===== src/rtl/crt_timing_controller.sv =====
// Raster scan sequencer: turns PixelClock rising edges into pixel ticks in the Clock
// domain and drives the horizontal/vertical counters plus sync, blanking and strobes.
module crt_timing_controller #(
  parameter int unsigned CounterSize  = 10,
  parameter int unsigned HDisplay     = 640,
  parameter int unsigned HFront       = 16,
  parameter int unsigned HSyncWidth   = 96,
  parameter int unsigned HBack        = 48,
  parameter int unsigned VDisplay     = 480,
  parameter int unsigned VFront       = 10,
  parameter int unsigned VSyncWidth   = 2,
  parameter int unsigned VBack        = 33,
  parameter int unsigned SyncPolarity = 0
) (
  input  logic                   Clock,
  input  logic                   Reset,
  input  logic                   PixelClock,
  output logic                   HSync,
  output logic                   VSync,
  output logic                   VideoOn,
  output logic [CounterSize-1:0] ScanX,
  output logic [CounterSize-1:0] ScanY,
  output logic                   LineStart,
  output logic                   FrameStart
);

  localparam int unsigned HTotal = HDisplay + HFront + HSyncWidth + HBack;
  localparam int unsigned VTotal = VDisplay + VFront + VSyncWidth + VBack;

  localparam logic [CounterSize-1:0] HLast      = CounterSize'(HTotal - 1);
  localparam logic [CounterSize-1:0] VLast      = CounterSize'(VTotal - 1);
  localparam logic [CounterSize-1:0] HVisible   = CounterSize'(HDisplay);
  localparam logic [CounterSize-1:0] VVisible   = CounterSize'(VDisplay);
  localparam logic [CounterSize-1:0] HSyncStart = CounterSize'(HDisplay + HFront);
  localparam logic [CounterSize-1:0] HSyncEnd   = CounterSize'(HDisplay + HFront + HSyncWidth);
  localparam logic [CounterSize-1:0] VSyncStart = CounterSize'(VDisplay + VFront);
  localparam logic [CounterSize-1:0] VSyncEnd   = CounterSize'(VDisplay + VFront + VSyncWidth);
  localparam logic [CounterSize-1:0] CountOne   = CounterSize'(1);
  localparam logic                   SyncActive = 1'(SyncPolarity);

  logic                   PixelPrev;
  logic                   tick;
  logic [CounterSize-1:0] nextX;
  logic [CounterSize-1:0] nextY;
  logic                   hSyncOn;
  logic                   vSyncOn;
  logic                   videoNext;
  logic                   lineNext;
  logic                   frameNext;

  // Next counter values and their decode, so outputs register alongside the counters
  always_comb begin
    tick      = PixelClock & ~PixelPrev;
    nextX     = ScanX;
    nextY     = ScanY;
    if (tick) begin
      if (ScanX == HLast) begin
        nextX = '0;
        nextY = (ScanY == VLast) ? '0 : ScanY + CountOne;
      end else begin
        nextX = ScanX + CountOne;
      end
    end
    hSyncOn   = (nextX >= HSyncStart) && (nextX < HSyncEnd);
    vSyncOn   = (nextY >= VSyncStart) && (nextY < VSyncEnd);
    videoNext = (nextX < HVisible) && (nextY < VVisible);
    lineNext  = tick && (nextX == '0);
    frameNext = lineNext && (nextY == '0);
  end

  // Reset parks the counters on the last position so the first tick lands on (0,0)
  always_ff @(posedge Clock) begin
    PixelPrev <= PixelClock;
    if (Reset) begin
      ScanX      <= HLast;
      ScanY      <= VLast;
      HSync      <= ~SyncActive;
      VSync      <= ~SyncActive;
      VideoOn    <= 1'b0;
      LineStart  <= 1'b0;
      FrameStart <= 1'b0;
    end else begin
      ScanX      <= nextX;
      ScanY      <= nextY;
      HSync      <= hSyncOn ? SyncActive : ~SyncActive;
      VSync      <= vSyncOn ? SyncActive : ~SyncActive;
      VideoOn    <= videoNext;
      LineStart  <= lineNext;
      FrameStart <= frameNext;
    end
  end

endmodule


===== config.mk =====
export PLATFORM = ihp-sg13g2
export DESIGN_NAME = crt_timing_controller
export DESIGN_NICKNAME = d
export VERILOG_FILES = /design/src/rtl/crt_timing_controller.sv
export SDC_FILE = /design/constraint.sdc
export NUM_CORES = 1
export LEC_CHECK = 0
export BUFFER_PORTS_ARGS = -buffer_cell sg13g2_buf_4
export CORE_MARGIN = 25
export CORE_UTILIZATION = 50
export CTS_BUF_LIST = sg13g2_buf_8 sg13g2_buf_16
export DETAILED_ROUTE_END_ITERATION = 10
export PLACE_DENSITY = 0.83
export SYNTH_ARGS = -nofsm -noshare
export SYNTH_HDL_FRONTEND = slang
export SYNTH_SLANG_ARGS = --single-unit

===== constraint.sdc =====
create_clock -name Clock -period 1.3 [get_ports Clock]
set_input_delay 0.195 -clock Clock [delete_from_list [all_inputs] [get_ports Clock]]
set_output_delay 0.195 -clock Clock [all_outputs]
set_load 0.05 [all_outputs]

==> results.cfg, run 1 <==
[run_status]
status = finished, violations left
violations = setup timing

[floorplan]
tapCellCount = 0
initial_core_util = 0.523
core_area_um2 = 4770
die_h_um = 121
rows = 18
die_w_um = 121
io_pins = 28
die_area_um2 = 14500

[routing]
wl_metal2_um = 3010
wl_metal4_um = 320
routed_via_density = 5.75
dr.pass1.iters = 4
dr.first_iter.drc_count = 119
wl_metal3_um = 2400
wl_um = 5740
wl_per_cell_um = 23.2
ant_nets = 0
num_vias = 1420
drcViolationCount = 0

[placed_design]
place_congestion = 0.493
place_ws_ps = -57.1
hpwl_um = 4300
port_buffers = 27

[cells_and_area]
fillCellCount = 198
area_delta_synth_final_pct = 43.4
multi_input_area_um2 = 1200
nets = 249
regArea_um2 = 1300
diodes = 0
drive_above_1_share = 0.271

[sta]
hold_viol = 0
finClkSkew_ps = 3.74
post-route-period-util = 1.03
min_period_ps = 1340
worst_pin_slew_ps = 256
drv_fanout = 0
fmaxAchievable_mhz = 748
setup_viol = 1
finalWorstSetupSlack_ps = -36.7
drv_slew = 0
rsz0062_at_grt = yes
relSlewSlack = 0.898

[cts]
clockRootBuffer = buf_8
clock_sinks = 26
cts_made_buffers = 5
ctsHtreeMaxLevel = 2
clk_pin_slew_ps = 30
clkLatencyLatePin_ps = 150
clock_path_buffers = 2
cts_tree = done

[worst_setup_path]
required_ps = 1330
endpoint_kind = register
cp.arrival_ps = 1370
crit_fanout = 4
start_kind = register
critPathKind = reg2reg

[synthesis]
netlist_instances = 145
yosys.cell_count.top_type = dfrbpq_1
ys_seq_area_frac = 0.511
synth_common_cells = dfrbpq_1 (26), nor2_1 (15), o21ai_1 (12), nand2_1 (10), nand3_1 (10)
synth.distinct_cells = 32
ys.warnings.count = 1
ys_ff_latch = 26
postSynthAreaPerCell_um2 = 17.2
synth_top_area_cell = dfrbpq_1
syn_area_um2 = 2490
synthTopCellsByArea = dfrbpq_1 (51%), nor2_1 (4.4%), o21ai_1 (4.4%)
synth_top_area_share = 0.511
synth-main-ff-cell = dfrbpq_1

[global_route]
grt_pass1_vias = 1333
overflow = 0
grt_max_degree = 9
grt_util_all_layers = 0.0555
antenna_found_initial = 0
grt_pass1_wl_um = 8720

[power_and_ir_drop]
p_total_mw = 1.91
peakVddDrop_uv = 4610
leakagePower_nw = 101
p_per_area_nw_per_um2 = 534

[job]
cap_violations = 0

[min_path]
hold_class = in2reg
==> layer usage <==
layer	GRT usage	up-vias	part of all wire
Metal5	0	-	0.0010
Metal3	0.0774	60	0.42
Metal4	0.00197	2	0.056
Metal1	-	711	-
Metal2	0.152	647	0.52
==> state kept, by name, summed over array words and instances (netlist names) <==
register,count
ScanY,10
FrameStart,1
VSync,1
PixelPrev,1
HSync,1
VideoOn,1
ScanX,10
LineStart,1
==> worst max-delay path, cell delays in order (launching register included) <==
cell	delay (ps)
dfrbpq_2	180
nor2b_2	110
and4_2	220
and4_1	200
xnor2_1	110
or4_2	260
or3_1	130
==> cell type report <==
type                    instances  area share
multi-input cells             110       0.337
clock inverters                 3     0.00457
repair buffers                 71       0.202
clock buffers                   5      0.0330
tie cells                      26      0.0528
flip-flops and latches         26       0.362
inverters                       6     0.00914
==> cell usage in the layout (no fill, tap or decap), types with 3 or more instances in the layout <==
| cell type | n |
|---|---|
| buf_1 | 39 |
| buf_4 | 27 |
| tiehi | 26 |
| nor2_1 | 15 |
| dfrbpq_1 | 14 |
| dfrbpq_2 | 12 |
| o21ai_1 | 12 |
| nand3_1 | 10 |
| inv_1 | 9 |
| nand2_1 | 9 |
| xnor2_1 | 6 |
| xor2_1 | 6 |
| a21oi_1 | 5 |
| or2_1 | 5 |
| nand4_1 | 5 |
| buf_8 | 5 |
| buf_2 | 5 |
| nor3_2 | 4 |
| nor4_2 | 4 |
| nor3_1 | 3 |
| and2_1 | 3 |
| a22oi_1 | 3 |
==> final timing paths <==
check                                         start                   to  slack [ps]  cells past startpoint
worst min register to register  ScanX[3]$_SDFF_PP1_  ScanX[3]$_SDFF_PP1_         350                      2
worst max register to register  ScanX[8]$_SDFF_PP1_     VSync$_SDFF_PP1_         -40                      6
worst min-delay path                     PixelClock    PixelPrev$_DFF_P_         140                      1
worst max-delay path            ScanX[8]$_SDFF_PP1_     VSync$_SDFF_PP1_         -40                      6
==> logic make-up after synthesis <==
| group | synth area share |
|---|---|
| xor gates and xnor gates | 0.0699 |
| other | 0.00291 |
| buffers and inverters | 0.0255 |
| muxes | 0.00728 |
| and+or+nand+nor | 0.300 |
| DFF | 0.511 |
| AOI/OAI and AO/OA | 0.0837 |
==> per-stage QoR <==
step / TNS (ps) / std cells / util / instance area [um2] / hold WS, ps
floorplan: -166 / 170 / - / 2690 / 227
CTS: 0 / 229 / 0.708 / 3380 / 140
global route: -155 / 247 / 0.750 / 3570 / 134
finish: -36.7 / 247 / 0.750 / 3570 / 144
global placement: -5.02 / 221 / 0.680 / 3240 / 293
detailed placement: -153 / 221 / 0.680 / 3240 / 297
==> what timing repair did <==
action	CTS	global route
endpoints found under the setup margin	2	7
pin swaps	3	14
hold buffers	0	0
resized for setup	0	15
setup buffers	0	18
cloned	0	0
endpoints found under the hold margin	0	0
==> where the power goes <==
part / switching, mW / total [mW] / internal (mW)
Sequential: 0.0195 / 1.11 / 1.09
Clock: 0.208 / 0.499 / 0.291
Combinational: 0.189 / 0.304 / 0.115
No activity file was read; power rests on OpenSTA's default activity.
==> inputs of run 2 (changes only) <==
Settings changed: MAX_ROUTING_LAYER set to Metal4, SETUP_SLACK_MARGIN set to 0.5.
Clock period 1.3 ns to 1.05 ns, I/O delays scaled along.
==> run 2 against run 1 <==
  * The flow now stops in global routing (5_1_grt)
  * Synthesized cell count unchanged
  * Synthesized area unchanged
==> results.cfg, run 2 <==
[cts]
clock_path_buffers = 2
postCtsHoldBufs = 0
ctsHtreeMaxLevel = 2
clock_sinks = 26
clockRootBuffer = buf_8
cts_made_buffers = 5

[sta]
grt_worst_setup_endpoint = ScanY[7]$_SDFF_PP0_/D
worstEpCategory = register data pin

[synthesis]
netlist_instances = 145
postSynthAreaPerCell_um2 = 17.2
ys_seq_area_frac = 0.511
synth_top_area_share = 0.511
synth_common_cells = dfrbpq_1 (26), nor2_1 (15), o21ai_1 (12), nand2_1 (10), nand3_1 (10)
synth_top_area_cell = dfrbpq_1
synthTopCellsByArea = dfrbpq_1 (51%), nor2_1 (4.4%), o21ai_1 (4.4%)
ys_ff_latch = 26
synth.distinct_cells = 32
ys.warnings.count = 1
yosys.cell_count.top_type = dfrbpq_1
syn_area_um2 = 2490
synth-main-ff-cell = dfrbpq_1

[floorplan]
initial_core_util = 0.523
io_pins = 28
rows = 18
die_h_um = 121
die_w_um = 121

[placed_design]
port_buffers = 27
hpwl_um = 5190
dp.cells = 266
place_congestion = 0.620

[global_route]
grt_max_degree = 9

[run_status]
status = aborted with a tool error
lastStage = global routing (5_1_grt)
tool.error = [ERROR DPL-0038] Utilization greater than 100%, impossible to legalize
run 2: kinds of logic after synthesis:
| family | after synthesis | synth area share |
|---|---|---|
| muxes | 1 | 0.00728 |
| and+or+nand+nor | 75 | 0.300 |
| xor gates and xnor gates | 12 | 0.0699 |
| other | 1 | 0.00291 |
| DFF | 26 | 0.511 |
| AOI/OAI and AO/OA | 22 | 0.0837 |
| buffers and inverters | 8 | 0.0255 |
run 2: what timing repair did:
action	in CTS
gates cloned	0
gates resized for setup	90
endpoints found under the setup margin	50
pin swaps	27
setup buffers	15
run 2: stage by stage:
step / worst slack (ps) / hold slack, ps / area, um2
after floorplan: -344 / 190 / 2730
after global placement: -215 / 319 / 3640
after CTS: -193 / 169 / 4570
after detailed placement: -286 / 322 / 3640
==> inputs of run 3 (changes only) <==
Settings changed: CORE_AREA set to 25 25 116 119, CORE_MARGIN 25 to not set, CORE_UTILIZATION 50 to not set, CTS_BUF_LIST sg13g2_buf_8 sg13g2_buf_16 to not set, DIE_AREA set to 0 0 141 144, MAX_ROUTING_LAYER Metal4 to not set, PLACE_DENSITY 0.83 to not set, PLACE_DENSITY_LB_ADDON set to 0.15, SETUP_SLACK_MARGIN 0.5 to not set.
Clock period 1.05 ns to 1.4 ns, I/O delays scaled along.
==> run 3 against run 2 <==
  * The flow now finishes without violations
==> results.cfg, run 3 (synthesis results as in run 1) <==
[min_path]
hold_class = in2reg
hp-start = PixelClock

[cells_and_area]
design_area_um2 = 3310
fillCellCount = 538
final_common_cell = buf_4
multi_input_area_um2 = 1170
final_cell_mix = buf_4 (32), tiehi (26), buf_1 (22)
final_util = 0.404
regArea_um2 = 1280
drive_above_1_share = 0.223
diodes = 0
area_delta_synth_final_pct = 32.7
nets = 226
reg.largest.list = ScanX: 10 flops, ScanY: 10 flops

[floorplan]
tapCellCount = 0
rows = 24
io_pins = 28
initial_core_util = 0.305
die_w_um = 141
die_h_um = 144
core_area_um2 = 8190
die_area_um2 = 20300

[sta]
min_period_ps = 1320
worst_pin_slew_ps = 207
finClkSkew_ps = 6.38
fmaxAchievable_mhz = 758
post-route-period-util = 0.942
finalWorstSetupSlack_ps = 81.4
setup_viol = 0
hold_viol = 0
drv_fanout = 0
drv_slew = 0
relSlewSlack = 0.918
rsz0062_at_grt = no

[routing]
wl_metal4_um = 154
routed_via_density = 5.71
drcViolationCount = 0
num_vias = 1279
wl_metal3_um = 2470
ant_nets = 0
dr.pass1.iters = 4
wl_metal2_um = 2640
dr.first_iter.drc_count = 81
wl_um = 5270
wl_per_cell_um = 23.5

[cts]
ctsHtreeMaxLevel = 2
cts_tree = done
clk_pin_slew_ps = 50
clockRootBuffer = buf_4
clock_path_buffers = 2
clkLatencyLatePin_ps = 200
cts_made_buffers = 5
postCtsHoldBufs = 0
clock_sinks = 26

[worst_setup_path]
r2r-start = ScanY[1]$_SDFF_PP0_
regToRegSetupSlack_ps = 80
critPathKind = reg2reg
cp.arrival_ps = 1400
setup.worst_path.start = ScanY[1]$_SDFF_PP0_
start_kind = register
required_ps = 1490
endpoint_kind = register
crit_fanout = 4

[global_route]
antenna_found_initial = 0
overflow = 0
grt_pass1_wl_um = 8480
grt_pass1_vias = 1285
grt_max_degree = 9
grt_util_all_layers = 0.0378

[placed_design]
port_buffers = 27
placed_cell_area_um2 = 3170
place_congestion = 0.491
place_ws_ps = -33.8
hpwl_um = 4230

[power_and_ir_drop]
p_per_area_nw_per_um2 = 480
p_total_mw = 1.59
leakagePower_nw = 317
peakVddDrop_uv = 5310

[run_status]
status = finished clean

[job]
cap_violations = 0
[run 3: cell type report]
type                            instances  share of cell area
Clock buffer                            6              0.0241
Clock inverter                          2             0.00329
Inverter                                6             0.00987
Multi-Input combinational cell        110               0.353
Timing Repair Buffer                   48               0.165
Sequential cell                        26               0.388
Tie cell                               26              0.0570
[run 3: path summary, 6_finish.rpt]
check	cells after the start	to
hold / removal	1	PixelPrev$_DFF_P_
setup reg to reg	7	VSync$_SDFF_PP1_
setup / recovery	7	VSync$_SDFF_PP1_
hold reg to reg	2	ScanX[3]$_SDFF_PP1_
[run 3: through the flow]
stage                     hold slack, ps  instances  setup TNS [ps]
after CTS                           93.1        220               0
final                                102        224               0
after floorplan                      242        170           -1.34
after global routing                80.9        224               0
after detailed placement             310        212           -33.8
after global placement               309        212           -37.8
[run 3: report_power, final]
group	internal (mW)	total (mW)	switching [mW]
Sequential	1.00	1.02	0.0191
Clock	0.145	0.318	0.173
Combinational	0.0922	0.249	0.157
[run 3: metal layers]
metal / share of wire / up-vias / global-route usage
Metal1: - / 663 / -
Metal5: 0 / - / 0
Metal2: 0.50 / 585 / 0.0896
Metal3: 0.47 / 31 / 0.0639
Metal4: 0.029 / 0 / 0
[run 3: what timing repair did]
action                     CTS  global route
setup buffers                0             4
setup endpoints to repair    0             2
gates resized for setup      0             3
[run 3: worst max-delay path, stage by stage (launching register included)]
cell      delay, ps
dfrbpq_1        220
and4_1          220
nand3_1         150
buf_1           110
or4_1           180
a22oi_1         120
or2_1           120
or3_1            80
==> inputs of run 4 (changes only) <==
Settings changed: BUFFER_PORTS_ARGS -buffer_cell sg13g2_buf_4 to not set, DONT_BUFFER_PORTS set to 1.
==> run 4 against run 3 <==
  * Global-route usage is essentially flat
  * Setup slack gained 13 ps
  * Utilization shrank 3.3 points
  * Via count decreased by 3.5%
  * Register-to-register slack hardly changed
  * Sequential share of layout area is 3.4 points higher
  * Non-clock buffer count fell by 9
  * Clock power fell by 4%
  * Fmax rose by 0.99%
  * Final area is 8.1% lower
  * Sequential power is essentially flat
  * Critical endpoint unchanged
  * Largest cell class unchanged
==> results.cfg, run 4 (synthesis results as in run 1) <==
[routing]
drcViolationCount = 0
ant_nets = 0
num_vias = 1234
routed_via_density = 5.74
wl_per_cell_um = 25.0
dr.first_iter.drc_count = 63
wl_um = 5380
dr.pass1.iters = 4

[sta]
whs_ps = 42.2
finalWorstSetupSlack_ps = 94.3
finClkSkew_ps = 6.66
worst_pin_slew_ps = 322
fmaxAchievable_mhz = 766
relSlewSlack = 0.872
rsz0062_at_grt = no
drv_slew = 0
drv_fanout = 0
hold_viol = 0
post-route-period-util = 0.933
setup_viol = 0
min_period_ps = 1310

[cells_and_area]
final_cells = 215
drive_above_1_share = 0.107
diodes = 0
reg.largest.list = ScanX: 10 flops, ScanY: 10 flops
final_cell_mix = buf_1 (38), tiehi (26), dfrbpq_1 (21)
area_delta_synth_final_pct = 22.0
final_common_cell = buf_1
nets = 217

[cts]
ctsHtreeMaxLevel = 2
clkLatencyLatePin_ps = 200
cts_tree = done
clock_path_buffers = 2
clk_pin_slew_ps = 50
cts_made_buffers = 5
clockRootBuffer = buf_4
clock_sinks = 26

[global_route]
grt_max_degree = 16
overflow = 0
grt_pass1_wl_um = 8410
antenna_found_initial = 0
grt_util_all_layers = 0.0377
grt_pass1_vias = 1236

[worst_setup_path]
crit_fanout = 5
r2r-start = ScanX[6]$_SDFF_PP0_
required_ps = 1480
setup.worst_path.start = ScanX[6]$_SDFF_PP0_
cp.arrival_ps = 1380
reg2reg_to = VSync$_SDFF_PP1_
regToRegSetupSlack_ps = 90
start_kind = register
reg2regPathDepth = 6
critPathKind = reg2reg
endpoint = VSync$_SDFF_PP1_
endpoint_kind = register

[floorplan]
io_pins = 28
initial_core_util = 0.305
die_area_um2 = 20300
core_area_um2 = 8190
tapCellCount = 0
rows = 24
die_w_um = 141
die_h_um = 144

[placed_design]
port_buffers = 0
place_ws_ps = 27.4
hpwl_um = 4370
dp.cells = 205
place_congestion = 0.484

[min_path]
hp-start = PixelClock
hold_class = in2reg

[run_status]
status = finished clean

[power_and_ir_drop]
leakagePower_nw = 331
p_per_area_nw_per_um2 = 506
peakVddDrop_uv = 6890

[job]
cap_violations = 0
## run 4: changes by cell type in the layout (fill, tap and decap cells not counted)
cell	previous run	this run
nor3_2	2	1
and4_1	2	3
and4_2	2	1
buf_1	22	38
buf_2	0	2
nor3_1	5	6
buf_4	32	5
## run 4: worst min-delay path by stage
stage	slack, ps	end	cells past startpoint
after floorplan	240	PixelPrev$_DFF_P_	0
after global placement	240	PixelPrev$_DFF_P_	0
after detailed placement	240	PixelPrev$_DFF_P_	0
after CTS	30	PixelPrev$_DFF_P_	0
after global routing	10	PixelPrev$_DFF_P_	0
final	40	PixelPrev$_DFF_P_	0
## run 4: metal layers
metal	vias to the layer above	GRT usage	wire length, um	share of wire
Metal1	649	-	-	-
Metal2	546	0.0885	2650	0.49
Metal3	39	0.0641	2530	0.47
Metal4	0	0.000444	204	0.038
Metal5	-	0	0	0
## run 4: cell type report
cell class | count | area, um2
multi-input cells | 110 | 1160
clock buffers | 6 | 79.8
inverters | 6 | 32.7
flip-flops and latches | 26 | 1280
repair buffers | 39 | 287
tie cells | 26 | 189
clock inverters | 2 | 10.9
fillers | 534 | 5150
## run 4: through the flow
stage / util / cell area [um2] / setup TNS (ps) / power, mW
after floorplan: - / 2680 / -1.34 / 1.19
after global placement: 0.357 / 2920 / 0 / 1.24
after detailed placement: 0.357 / 2920 / 0 / 1.24
after CTS: 0.368 / 3010 / 0 / 1.56
after global routing: 0.371 / 3040 / 0 / 1.62
final: 0.371 / 3040 / 0 / 1.54
## run 4: report_power, final
| part | switching, mW | internal [mW] |
|---|---|---|
| clock network | 0.159 | 0.144 |
| registers | 0.0185 | 1.00 |
| logic | 0.149 | 0.0652 |
| total | 0.327 | 1.21 |
## run 4: worst max-delay path, stage by stage (launching register included)
cell,delay [ps]
dfrbpq_2,200
nor2_2,90
and4_2,240
and4_1,180
xnor2_1,90
or4_2,250
or3_1,130
## run 4: timing repair
action                                  in CTS  in global routing
setup buffers                                0                  2
hold buffers                                 0                  0
endpoints found under the setup margin       0                  1
resized for setup                            0                  3
